===== config.mk =====
export PLATFORM = asap7
export DESIGN_NAME = btn_deb_multi_flat
export DESIGN_NICKNAME = d
export VERILOG_FILES = /design/src/rtl/btn_deb_multi_if.sv /design/src/rtl/btn_deb_multi.sv /design/src/flat_wrapper.sv
export SDC_FILE = /design/constraint.sdc
export NUM_CORES = 1
export LEC_CHECK = 0
export BUFFER_PORTS_ARGS = -buffer_cell BUFx2_ASAP7_75t_R
export CAP_MARGIN = 20
export CELL_PAD_IN_SITES_DETAIL_PLACEMENT = 0
export CELL_PAD_IN_SITES_GLOBAL_PLACEMENT = 1
export CORE_ASPECT_RATIO = 1.75
export CORE_MARGIN = 3
export CORE_UTILIZATION = 54
export CORNER = WC
export CTS_BUF_LIST = BUFx8_ASAP7_75t_R BUFx16f_ASAP7_75t_R
export CTS_CLUSTER_DIAMETER = 8
export DETAILED_ROUTE_END_ITERATION = 7
export GPL_TIMING_DRIVEN = 0
export HOLD_SLACK_MARGIN = 8.0
export PLACE_DENSITY = 0.93
export SYNTH_ARGS = -nofsm -noshare
export SYNTH_HDL_FRONTEND = slang
export SYNTH_SLANG_ARGS = --single-unit

===== constraint.sdc =====
# times in ps, capacitances in fF
create_clock -name clk -period 900 [get_ports clk]
set_input_delay 180 -clock clk [delete_from_list [all_inputs] [get_ports clk]]
set_output_delay 180 -clock clk [all_outputs]
set_load 10 [all_outputs]

===== src/rtl/btn_deb_multi_if.sv =====
// rtl/btn_deb_multi_if.sv - signal bundle between raw buttons and the debouncer
//
// Purpose: groups the raw button inputs and all debounced outputs so the
//          debouncer and its consumers share one connection point.
// Signals:
//   btn_in      [BT_WIDTH] raw button levels, asynchronous to clk
//   btn_out     [BT_WIDTH] debounced level, same polarity as btn_in
//   btn_press   [BT_WIDTH] one-cycle pulse when btn_out becomes the pressed level
//   btn_release [BT_WIDTH] one-cycle pulse when btn_out leaves the pressed level
//   sample_tick            one-cycle prescaler tick
//   btn_long    [BT_WIDTH] long-press pulse (only with BTN_DEB_LONG_PRESS_EN)
// Modports: master = debouncer side, slave = consumer side.
interface btn_deb_multi_if #(
  parameter int BT_WIDTH = 8
);
  logic [BT_WIDTH-1:0] btn_in;
  logic [BT_WIDTH-1:0] btn_out;
  logic [BT_WIDTH-1:0] btn_press;
  logic [BT_WIDTH-1:0] btn_release;
  logic                sample_tick;
`ifdef BTN_DEB_LONG_PRESS_EN
  logic [BT_WIDTH-1:0] btn_long;
`endif

  modport master (
    input  btn_in,
`ifdef BTN_DEB_LONG_PRESS_EN
    output btn_long,
`endif
    output btn_out, btn_press, btn_release, sample_tick
  );

  modport slave (
    output btn_in,
`ifdef BTN_DEB_LONG_PRESS_EN
    input  btn_long,
`endif
    input  btn_out, btn_press, btn_release, sample_tick
  );
endinterface


===== src/rtl/btn_deb_multi.sv =====
// rtl/btn_deb_multi.sv - parametrised multi-channel button debouncer
//
// Purpose: synchronises each button, samples it on a shared prescaler tick
//          and changes the debounced level only after STABLE_N consecutive
//          ticks disagree with it. Emits press/release pulses per channel.
// Optional: macro BTN_DEB_LONG_PRESS_EN adds parameter LONG_N and output
//           btn_long (one pulse per press once held for LONG_N ticks).
// Ports:
//   clk    system clock
//   rst_n  asynchronous active-low reset
//   bus    btn_deb_multi_if.master (btn_in in; btn_out, btn_press,
//          btn_release, sample_tick[, btn_long] out)
module btn_deb_multi #(
  parameter int   BT_WIDTH = 8,
  parameter int   TICK_W   = 18,
  parameter int   STABLE_N = 4,
  parameter logic BTN_ACT  = 1'b1
`ifdef BTN_DEB_LONG_PRESS_EN
  , parameter logic [7:0] LONG_N = 8'd100
`endif
) (
  input  logic             clk,
  input  logic             rst_n,
  btn_deb_multi_if.master  bus
);

  localparam logic [3:0]          STAB_LAST = 4'(STABLE_N - 1);
  localparam logic [BT_WIDTH-1:0] IDLE_LVL  = {BT_WIDTH{~BTN_ACT}};

  logic [TICK_W-1:0]        presc_q, presc_d;
  logic                     tick;
  logic [BT_WIDTH-1:0]      sync1_q, sync2_q;
  logic [BT_WIDTH-1:0]      btn_out_q, btn_out_d;
  logic [BT_WIDTH-1:0]      press_q, press_d;
  logic [BT_WIDTH-1:0]      release_q, release_d;
  logic [BT_WIDTH-1:0][3:0] stab_q, stab_d;

  // Tick is decoded from the count rather than registered so the first one
  // lands exactly 2^TICK_W-1 edges after reset release.
  assign tick    = &presc_q;
  assign presc_d = presc_q + TICK_W'(1);

  always_comb begin
    btn_out_d = btn_out_q;
    stab_d    = stab_q;
    press_d   = '0;
    release_d = '0;
    if (tick) begin
      for (int i = 0; i < BT_WIDTH; i++) begin
        if (sync2_q[i] == btn_out_q[i]) begin
          // One agreeing sample discards any run in progress.
          stab_d[i] = '0;
        end else if (stab_q[i] == STAB_LAST) begin
          btn_out_d[i] = sync2_q[i];
          stab_d[i]    = '0;
          press_d[i]   = (sync2_q[i] == BTN_ACT);
          release_d[i] = (sync2_q[i] != BTN_ACT);
        end else begin
          stab_d[i] = stab_q[i] + 4'd1;
        end
      end
    end
  end

  always_ff @(posedge clk or negedge rst_n) begin
    if (!rst_n) begin
      presc_q   <= '0;
      sync1_q   <= IDLE_LVL;
      sync2_q   <= IDLE_LVL;
      btn_out_q <= IDLE_LVL;
      press_q   <= '0;
      release_q <= '0;
      stab_q    <= '0;
    end else begin
      presc_q   <= presc_d;
      sync1_q   <= bus.btn_in;
      sync2_q   <= sync1_q;
      btn_out_q <= btn_out_d;
      press_q   <= press_d;
      release_q <= release_d;
      stab_q    <= stab_d;
    end
  end

  assign bus.btn_out     = btn_out_q;
  assign bus.btn_press   = press_q;
  assign bus.btn_release = release_q;
  assign bus.sample_tick = tick;

`ifdef BTN_DEB_LONG_PRESS_EN
  logic [BT_WIDTH-1:0][7:0] long_cnt_q, long_cnt_d;
  logic [BT_WIDTH-1:0]      long_q, long_d;

  // Counter saturates at LONG_N, so the pulse fires once per press.
  always_comb begin
    long_cnt_d = long_cnt_q;
    long_d     = '0;
    for (int i = 0; i < BT_WIDTH; i++) begin
      if (btn_out_q[i] != BTN_ACT) begin
        long_cnt_d[i] = '0;
      end else if (tick && (long_cnt_q[i] != LONG_N)) begin
        long_cnt_d[i] = long_cnt_q[i] + 8'd1;
        long_d[i]     = (long_cnt_d[i] == LONG_N);
      end
    end
  end

  always_ff @(posedge clk or negedge rst_n) begin
    if (!rst_n) begin
      long_cnt_q <= '0;
      long_q     <= '0;
    end else begin
      long_cnt_q <= long_cnt_d;
      long_q     <= long_d;
    end
  end

  assign bus.btn_long = long_q;
`endif

endmodule


===== src/flat_wrapper.sv =====
// flat-port wrapper written by rule: the top's interface ports become plain ports
module btn_deb_multi_flat 
#(
  parameter int   BT_WIDTH = 8,
  parameter int   TICK_W   = 18,
  parameter int   STABLE_N = 4,
  parameter logic BTN_ACT  = 1'b1

)
  (clk, rst_n, bus_btn_in, bus_btn_out, bus_btn_press, bus_btn_release, bus_sample_tick);
  btn_deb_multi_if #(.BT_WIDTH(BT_WIDTH)) bus_i ();
  input  logic clk;
  input  logic rst_n;
  input wire logic [$bits(bus_i.btn_in)-1:0] bus_btn_in;
  output wire logic [$bits(bus_i.btn_out)-1:0] bus_btn_out;
  output wire logic [$bits(bus_i.btn_press)-1:0] bus_btn_press;
  output wire logic [$bits(bus_i.btn_release)-1:0] bus_btn_release;
  output wire logic [$bits(bus_i.sample_tick)-1:0] bus_sample_tick;
  assign bus_i.btn_in = bus_btn_in;
  assign bus_btn_out = bus_i.btn_out;
  assign bus_btn_press = bus_i.btn_press;
  assign bus_btn_release = bus_i.btn_release;
  assign bus_sample_tick = bus_i.sample_tick;
  btn_deb_multi #(.BT_WIDTH(BT_WIDTH), .TICK_W(TICK_W), .STABLE_N(STABLE_N), .BTN_ACT(BTN_ACT)) u_core (.clk(clk), .rst_n(rst_n), .bus(bus_i));
endmodule

==> metrics, run 1 <==
CP required 720 ps; Routed wire per std cell 1.82 um; Worst path slowest cell DFFASRHQNx1; hold path depth 1; Pins Over Slew Limit 0; CP Max Fanout 10; Root Buffer BUFx8; crit-path cells OR4x1 > OR3x1 > OR3x1 > INVx2 > BUFx3 > BUFx2; grt total ovfl 0; Die ar. 280 um^2; CTS Buf Count 9; Worst Setup End Kind primary output; total setup buffers inserted after CTS 0; Post-Syn Area 60.5 um^2; worst hold path type reg -> reg; Leak 740 nW; fraction of final layout cells sized beyond drive strength 1 0.219; Yosys cell types 26; worst setup path start u_core.presc_q[0]$_DFF_PN0_; endpoints failing hold 0; Mapped Cells 377; FF+latch count, synth 90; Synth Area per Inst 0.160 um^2; hpwl dp approximately 850 um; Hold Path End u_core.sync2_q[3]$_DFF_PN0_; Register-to-Register Path Depth 7; Filler cells 560; Synth-to-Final Area Change 20.2%; Final Skew 5.16 ps; highest-count cells in the layout ignoring fill and taps DFFASRHQNx1, TIEHIx1, INVx1; largest area contributor in the netlist DFFASRHQNx1; multi-input logic area 22.4 um^2; final setup vio count 0; Place WS 201 ps; worst reg2reg startpoint u_core.presc_q[0]$_DFF_PN0_; Seq. cell area 34.1 um^2; vias in the first global route 3816; CTS Sinks 90; Least-Margin Pin Slew 127 ps; Core Util, Final 0.678; CTS H-tree depth 3; DRT antenna net count 0; first-pass GRT wire length 1.79 mm; status complete, no violations; vias per cell between 6 and 7; Max Cap Viol 0; cell repeated most along the worst path OR3x1; die height 20.0 um; Final WS setup 118 ps; fmax between 1000 and 1500 MHz; wire length on M3 651 um; M2 Wirelength approximately 340 um; Final period util 0.869; first-pass iteration count of the detailed router 4; RR Endpoint u_core.stab_q[9]$_DFFE_PN0P_; share of the synthesized area in the top cell type 0.564; die width 14.0 um; Clock Latency Late Sink around 77 ps; largest net degree at the start of global routing 35; Placed Cells 602; post-route insts no fill 616; routed wl M4 88 um; GP Congestion ~0.54; Peak VDD IR 1.03 mV; clock slew at reported path FFs 25 ps; # diodes 0; core area between 100 and 150 um^2; min Tclk post-route 782 ps; Setup CP Type reg -> out; Clock Tree Buf Depth 2; Final TNS setup 0 ps; PostCTS Resize Cnt 0; Iteration-0 DRC Markers 93; # rows 50; max incr delay on CP 117 ps; CTS tree built; Total Power ~0.13 mW; Arrival @ worst endpoint 602 ps; RSZ-0062 raised after global routing false; r2r setup slk 371 ps; # nets final 523; number of port buffers 34; CP Launch Type flop; WL final between 1 and 1.5 mm; warning count from the yosys run 1; GRT Resource Usage Total 0.0483; Worst Hold Launch u_core.sync1_q[3]$_DFF_PN0_; Slew HR 0.604; Via Count 4019; sequential element share of the synthesized area 0.564; ranking of synthesized cells by area DFFASRHQNx1, INVx1, OAI21x1; Starting Density 0.564; IO Pins 35; DRC 0; Pwr Density about 1800 mW/mm^2; Post-CTS Hold Fix Bufs 0
==> worst max path at each step <==
stage	end	depth (start not counted)
floorplan	bus_sample_tick	5
global placement	bus_sample_tick	6
detailed placement	bus_sample_tick	6
CTS	bus_sample_tick	6
global route	bus_sample_tick	6
finish	bus_sample_tick	6
==> cell usage after synthesis, drive strengths merged <==
cell	instances
AND3	24
OR2	9
AND4	2
OA21	6
OR5	15
OR4	13
NOR2	14
OA211	9
OA22	5
INV	73
XNOR2	10
BUF	8
DFFASRHQN	90
OR3	22
TIEHI	1
AND5	12
OAI21	24
AO21	14
NAND2	2
OAI22	7
XOR2	12
AND2	3
AOI21	2
==> logic make-up (layout without fill, tap and decap cells) <==
family | after synthesis | in the layout | share of synthesized area
AOI/OAI and AO/OA | 67 | 67 | 0.127
xor gates and xnor gates | 22 | 22 | 0.0583
buffers and inverters | 81 | 131 | 0.0656
DFF | 90 | 90 | 0.564
other | 1 | 90 | 0.000723
and+or+nand+nor | 116 | 116 | 0.184
==> where the power goes <==
part	total [mW]	internal [mW]	switching, mW
sequential	0.0566	0.0559	0.000538
combinational	0.00772	0.00192	0.00528
clock	0.0652	0.0360	0.0292
==> state kept, by name (all words and copies together) (netlist names) <==
register and cells:
u_core.sync1_q 8, u_core.sync2_q 8, u_core.bus.btn_release 8, u_core.bus.btn_press 8, u_core.bus.btn_out 8, u_core.stab_q 32
u_core.presc_q 18
==> final cells by class <==
class,count,area share
plain buffers,8,0.0104
clock buffers,12,0.0289
clock inverters,2,0.00201
inverters,73,0.0441
multi-input cells,205,0.308
flip-flops and latches,90,0.469
well taps,100,0.0401
tie cells,90,0.0542
repair buffers,36,0.0433
==> metrics by stage <==
step,hold WS (ps),instance area (um^2)
global placement,67.6,69.8
CTS,65.2,72.7
global route,66.7,72.7
floorplan,67.2,64.4
finish,63.5,72.7
detailed placement,68.3,70.4
==> metal layers <==
metal,global-route usage,part of all wire
M2,0.0873,0.30
M3,0.114,0.58
M4,0.0117,0.078
M5,0.0183,0.039
M6,0,0
M7,0,0
==> worst max-delay path, delay by kind of cell, from the launching register on <==
kind	cells	cell delay, ps
flops	1	117
buf+inv	3	184
simple gates	3	222
Note: power is estimated with default switching activity, not from simulation.
==> inputs of run 2 (changes only) <==
--- a/config.mk
+++ b/config.mk
@@ -5,20 +5,21 @@
 export SDC_FILE = /design/constraint.sdc
 export NUM_CORES = 1
 export LEC_CHECK = 0
+export ABC_AREA = 1
 export BUFFER_PORTS_ARGS = -buffer_cell BUFx2_ASAP7_75t_R
 export CAP_MARGIN = 20
 export CELL_PAD_IN_SITES_DETAIL_PLACEMENT = 0
 export CELL_PAD_IN_SITES_GLOBAL_PLACEMENT = 1
 export CORE_ASPECT_RATIO = 1.75
 export CORE_MARGIN = 3
-export CORE_UTILIZATION = 54
+export CORE_UTILIZATION = 53
 export CORNER = WC
 export CTS_BUF_LIST = BUFx8_ASAP7_75t_R BUFx16f_ASAP7_75t_R
 export CTS_CLUSTER_DIAMETER = 8
 export DETAILED_ROUTE_END_ITERATION = 7
 export GPL_TIMING_DRIVEN = 0
 export HOLD_SLACK_MARGIN = 8.0
-export PLACE_DENSITY = 0.93
+export PLACE_DENSITY = 0.92
 export SYNTH_ARGS = -nofsm -noshare
 export SYNTH_HDL_FRONTEND = slang
 export SYNTH_SLANG_ARGS = --single-unit
==> metrics, run 2 <==
first-pass GRT wire length 1.83 mm; Clock Tree Buf Depth 2; Mapped Cells 452; commonest cells in the netlist DFFASRHQNx1, INVx1, NAND2x1; WL final approximately 1.1 mm; core area 123 um^2; Slew HR 0.687; post-route insts no fill 701; largest reg by FF count u_core.stab_q; Arrival @ worst endpoint 542 ps; DRT antenna net count 0; CP required 720 ps; largest net degree at the start of global routing slightly above 40; Post-Syn Area 66.7 um^2; Via Count 3929; Pins Over Slew Limit 0; Place WS 264 ps; Final TNS setup 0 ps; Final WS setup 178 ps; Register-to-Register Path Depth 7; CTS Buf Count 9; highest-count cells in the layout ignoring fill and taps INVx1, DFFASRHQNx1, TIEHIx1; DRC 0; Top FF cell, synth DFFASRHQNx1; Final period util 0.802; grt total ovfl 0; max incr delay on CP 111 ps; min Tclk post-route a little over 700 ps; total setup buffers inserted after CTS 0; cell repeated most along the worst path NOR2x2; CTS tree built; crit path to bus_sample_tick; number of port buffers 34; hpwl dp approximately 850 um; share of the synthesized area in the top cell type 0.511; Die ar. 302 um^2; GRT Resource Usage Total 0.0459; FF+latch count, synth 90; endpoints failing hold 0; IO Pins 35; Largest register FFs 32; Yosys cell types 25; largest area contributor in the netlist DFFASRHQNx1; Iteration-0 DRC Markers 73; worst hold path type reg -> reg; Synth-to-Final Area Change 18.5%; r2r setup slk 443 ps; crit-path cells NOR2x2 > NAND2x2 > NOR2x2 > NAND2x2 > NOR2x2 > BUFx6f > BUFx2; post-synthesis async set-or-reset flop share 1.00; fraction of final layout cells sized beyond drive strength 1 0.191; Routed wire per std cell between 1.5 and 2 um; die height between 20 and 25 um; Worst Setup End Kind primary output; CTS H-tree depth 3; Least-Margin Pin Slew 100 ps; final setup vio count 0; # diodes 0; vias per cell 5.60; GP Congestion roughly 0.53; most common cell after layout, fill and taps aside INVx1; RSZ-0062 raised after global routing false; first-pass iteration count of the detailed router 3; PostCTS Resize Cnt 0; Root Buffer BUFx8; ranking of synthesized cells by area DFFASRHQNx1, OAI21x1, NAND2x1; Pwr Density between 1500 and 2000 mW/mm^2; Placed Cells 685; Synth Area per Inst 0.148 um^2; Leak 800 nW; fmax 1380 MHz; sequential element share of the synthesized area 0.511; CP Max Fanout 10; CTS Sinks 90; CP Launch Type flop; RR Endpoint u_core.stab_q[31]$_DFFE_PN0P_; Setup CP Type reg -> out; warning count from the yosys run 1; vias in the first global route 3885; Total Power 0.127 mW; Starting Density 0.543; Post-CTS Hold Fix Bufs 0; Final Skew 4.67 ps; # rows 54; # nets final roughly 600; Max Cap Viol 0; die width 14.5 um; status complete, no violations; clock slew at reported path FFs 27 ps; worst reg2reg startpoint u_core.presc_q[0]$_DFF_PN0_; Clock Latency Late Sink 78 ps; Top Registers u_core.stab_q: 32 flops, u_core.presc_q: 18 flops; worst setup path start u_core.presc_q[0]$_DFF_PN0_; Peak VDD IR 0.650 mV; Worst path slowest cell DFFASRHQNx1
==> run 2: changes by cell type after synthesis, moves of 11 or more <==
cell     delta
NAND2x1    +59
INVx1      +18
AND5x1     -12
AND2x2     +13
NOR2x1     +26
OAI21x1    +25
XOR2x2     +11
OR5x1      -15
==> run 2: how the worst min path moves through the flow <==
stage	startpoint	endpoint	cells after the start
5_1_grt	u_core.sync1_q[0]$_DFF_PN0_	u_core.sync2_q[0]$_DFF_PN0_	1
3_3_place_gp	u_core.sync1_q[1]$_DFF_PN0_	u_core.sync2_q[1]$_DFF_PN0_	1
3_5_place_dp	u_core.sync1_q[2]$_DFF_PN0_	u_core.sync2_q[2]$_DFF_PN0_	1
2_1_floorplan	u_core.sync1_q[0]$_DFF_PN0_	u_core.sync2_q[0]$_DFF_PN0_	1
6_report	u_core.sync1_q[2]$_DFF_PN0_	u_core.sync2_q[2]$_DFF_PN0_	1
4_1_cts	u_core.sync1_q[2]$_DFF_PN0_	u_core.sync2_q[2]$_DFF_PN0_	1
==> run 2: logic make-up (layout without fill, tap and decap cells) <==
logic type	count (synthesis)	count (layout)	share of synthesized area
compound gates	70	70	0.119
xor+xnor	27	27	0.0649
buf+inv	98	150	0.0719
flops	90	90	0.511
other cells	1	90	0.000656
simple gates	166	166	0.232
==> run 2: report_power, final <==
group          leakage [nW]  internal (mW)  switching [mW]
logic                   586        0.00201         0.00533
clock network          38.2         0.0293          0.0332
registers               176         0.0558        0.000801
total                   800         0.0872          0.0393
==> run 2: final cells by class <==
type                       count  area [um^2]
clock buffer                   9         1.57
clock inverter                 7        0.554
fill                         658         43.8
tie                           90         3.94
tap                          108         3.15
buffer                         8        0.860
inverter                      90         3.94
sequential                    90         34.1
multi-input combinational    263         27.8
timing repair buffer          36         3.15
==> run 2: per-stage QoR <==
step	area, um^2	hold WS, ps	util
2_1_floorplan	70.6	67.2	-
3_3_place_gp	76.2	67.3	0.621
3_5_place_dp	76.9	67.7	0.626
4_1_cts	79.0	67.4	0.644
5_1_grt	79.0	69.2	0.644
6_report	79.0	67.0	0.644
==> run 2: critical path: cells and delay by family (launching register included) <==
| family | cells | cell delay (ps) |
|---|---|---|
| buffers and inverters | 2 | 106 |
| AND/OR/NAND/NOR | 5 | 237 |
| flip-flops | 1 | 111 |
==> run 2: routing by layer <==
layer / vias to the layer above / wire length, um / share of wire / global-route usage
M5: 0 / 44 / 0.040 / 0.0164
M4: 46 / 51 / 0.047 / 0.0114
M6: 0 / 0 / 0 / 0
M1: 1555 / - / - / -
M3: 118 / 654 / 0.60 / 0.112
M2: 2210 / 340 / 0.31 / 0.0796
M7: - / 0 / 0 / 0
==> inputs of run 3 (changes only) <==
--- a/config.mk
+++ b/config.mk
@@ -12,14 +12,14 @@
 export CELL_PAD_IN_SITES_GLOBAL_PLACEMENT = 1
 export CORE_ASPECT_RATIO = 1.75
 export CORE_MARGIN = 3
-export CORE_UTILIZATION = 53
+export CORE_UTILIZATION = 50
 export CORNER = WC
 export CTS_BUF_LIST = BUFx8_ASAP7_75t_R BUFx16f_ASAP7_75t_R
 export CTS_CLUSTER_DIAMETER = 8
 export DETAILED_ROUTE_END_ITERATION = 7
 export GPL_TIMING_DRIVEN = 0
 export HOLD_SLACK_MARGIN = 8.0
-export PLACE_DENSITY = 0.92
+export PLACE_DENSITY = 0.88
 export SYNTH_ARGS = -nofsm -noshare
 export SYNTH_HDL_FRONTEND = slang
 export SYNTH_SLANG_ARGS = --single-unit
==> constraint.sdc (replaced) <==
# times in ps, capacitances in fF
create_clock -name clk -period 710 [get_ports clk]
set_input_delay 142 -clock clk [delete_from_list [all_inputs] [get_ports clk]]
set_output_delay 142 -clock clk [all_outputs]
set_load 10 [all_outputs]
==> metrics, run 3 (synthesis results as in run 2) <==
Setup CP Type reg -> out; GRT Resource Usage Total 0.0447; wire length on M3 652 um; Clock Latency Late Sink 78 ps; clock slew at reported path FFs 28 ps; Peak VDD IR 0.982 mV; Synth-to-Final Area Change 18.7%; Iteration-0 DRC Markers 108; RSZ-0062 raised after global routing false; CP Max Fanout 10; Sw Ratio 0.305; die width ~15 um; Via Count 3901; worst setup path start u_core.presc_q[0]$_DFF_PN0_; CTS H-tree depth 3; Final TNS setup 0 ps; hpwl dp between 800 and 900 um; largest net degree at the start of global routing a little over 40; routed wl M4 54 um; DRC 0; Pint 0.114 mW; fraction of final layout cells sized beyond drive strength 1 0.192; WHS 61.6 ps; fmax 1470 MHz; core area 129 um^2; Starting Density 0.517; vias per cell 5.55; Post-CTS Hold Fix Bufs 0; CP Launch Type flop; CTS tree built; Arrival @ worst endpoint 539 ps; PostCTS Resize Cnt 0; Core Util, Final 0.614; Pwr Density 2080 mW/mm^2; worst reg2reg startpoint u_core.presc_q[0]$_DFF_PN0_; Clock Tree Buf Depth 2; Die ar. 314 um^2; endpoints failing hold 0; Leak 803 nW; M2 Wirelength 367 um; CP required 568 ps; Least-Margin Pin Slew 102 ps; Total Power 0.165 mW; GP Congestion between 0.5 and 0.6; status complete, no violations; highest-count cells in the layout ignoring fill and taps INVx1, DFFASRHQNx1, TIEHIx1; Pins Over Slew Limit 0; worst hold path type in -> reg; Filler cells between 700 and 800; # nets final 598; CTS Sinks 90; number of port buffers 34; Seq pwr share 0.436; Final period util 0.959; largest reg by FF count u_core.stab_q; Comb pwr share 0.060; grt total ovfl 0; WL final 1.11 mm; Clk network pwr share 0.504; # rows 55; final setup vio count 0; CTS Buf Count 9; Slew HR 0.681; vias in the first global route 3899; Worst Setup End Kind primary output; first-pass iteration count of the detailed router 4; total setup buffers inserted after CTS 0; Worst Hold Launch bus_btn_in[3]; top sig layer M5; min Tclk post-route 681 ps; DRT antenna net count 0; Max Cap Viol 0; Final Skew 5.38 ps; NetSw 0.0503 mW; first-pass GRT wire length 1.83 mm; Largest register FFs 32; Root Buffer BUFx8; Top Registers u_core.stab_q: 32 flops, u_core.presc_q: 18 flops; Routed wire per std cell 1.58 um; die height about 21 um; IO Pins 35; # diodes 0
[run 3: cell types whose count changed in the layout (fill, tap and decap cells not counted), sizes merged]
cell  delta
INV      -1
BUF      +1
[run 3: final timing paths]
path	slack (ps)	cells after the start	endpoint
setup / recovery	29	7	bus_sample_tick
hold / removal	62	1	u_core.sync1_q[3]$_DFF_PN0_
setup reg to reg	250	7	u_core.stab_q[30]$_DFFE_PN0P_
hold reg to reg	65	1	u_core.sync2_q[1]$_DFF_PN0_
max in group asynchronous	504	3	u_core.bus.btn_release[1]$_DFF_PN0_
min in group asynchronous	68	1	u_core.bus.btn_press[2]$_DFF_PN0_
[run 3: layout make-up]
class	instances	area, um^2	area share
flip-flops and latches	90	34.1	0.431
multi-input cells	263	27.8	0.350
inverters	90	3.94	0.0497
tie cells	90	3.94	0.0497
well taps	110	3.21	0.0405
repair buffers	36	3.15	0.0398
clock buffers	10	1.75	0.0221
plain buffers	8	0.860	0.0109
clock inverters	6	0.496	0.00626
[run 3: worst max-delay path: stages (launching register included)]
cell and delay [ps]:
DFFASRHQNx1 110, NOR2x2 37, NAND2x2 40, NOR2x2 48, NAND2x2 60, NOR2x2 53
BUFx6f 48, BUFx2 59
[run 3: power by group through the flow]
| stage | logic (mW) | registers (mW) | clock network, mW |
|---|---|---|---|
| floorplan | 0.00566 | 0.0737 | 0 |
| global placement | 0.00879 | 0.0738 | 0 |
| detailed placement | 0.00984 | 0.0738 | 0 |
| CTS | 0.00985 | 0.0720 | 0.0843 |
| global route | 0.0107 | 0.0720 | 0.0882 |
| finish | 0.00990 | 0.0720 | 0.0830 |
[run 3: metal layers]
metal,vias up,global-route usage
M7,-,0
M6,0,0
M5,0,0.0136
M4,43,0.0136
M3,110,0.104
M2,2193,0.0826
M1,1555,-
[run 3: metrics by stage]
step,setup slack [ps],cell area (um^2),std cells
2_1_floorplan,209,70.6,541
3_3_place_gp,115,76.3,685
3_5_place_dp,109,77.0,687
4_1_cts,20.7,79.2,703
5_1_grt,2.70,79.2,703
6_report,29.1,79.2,703
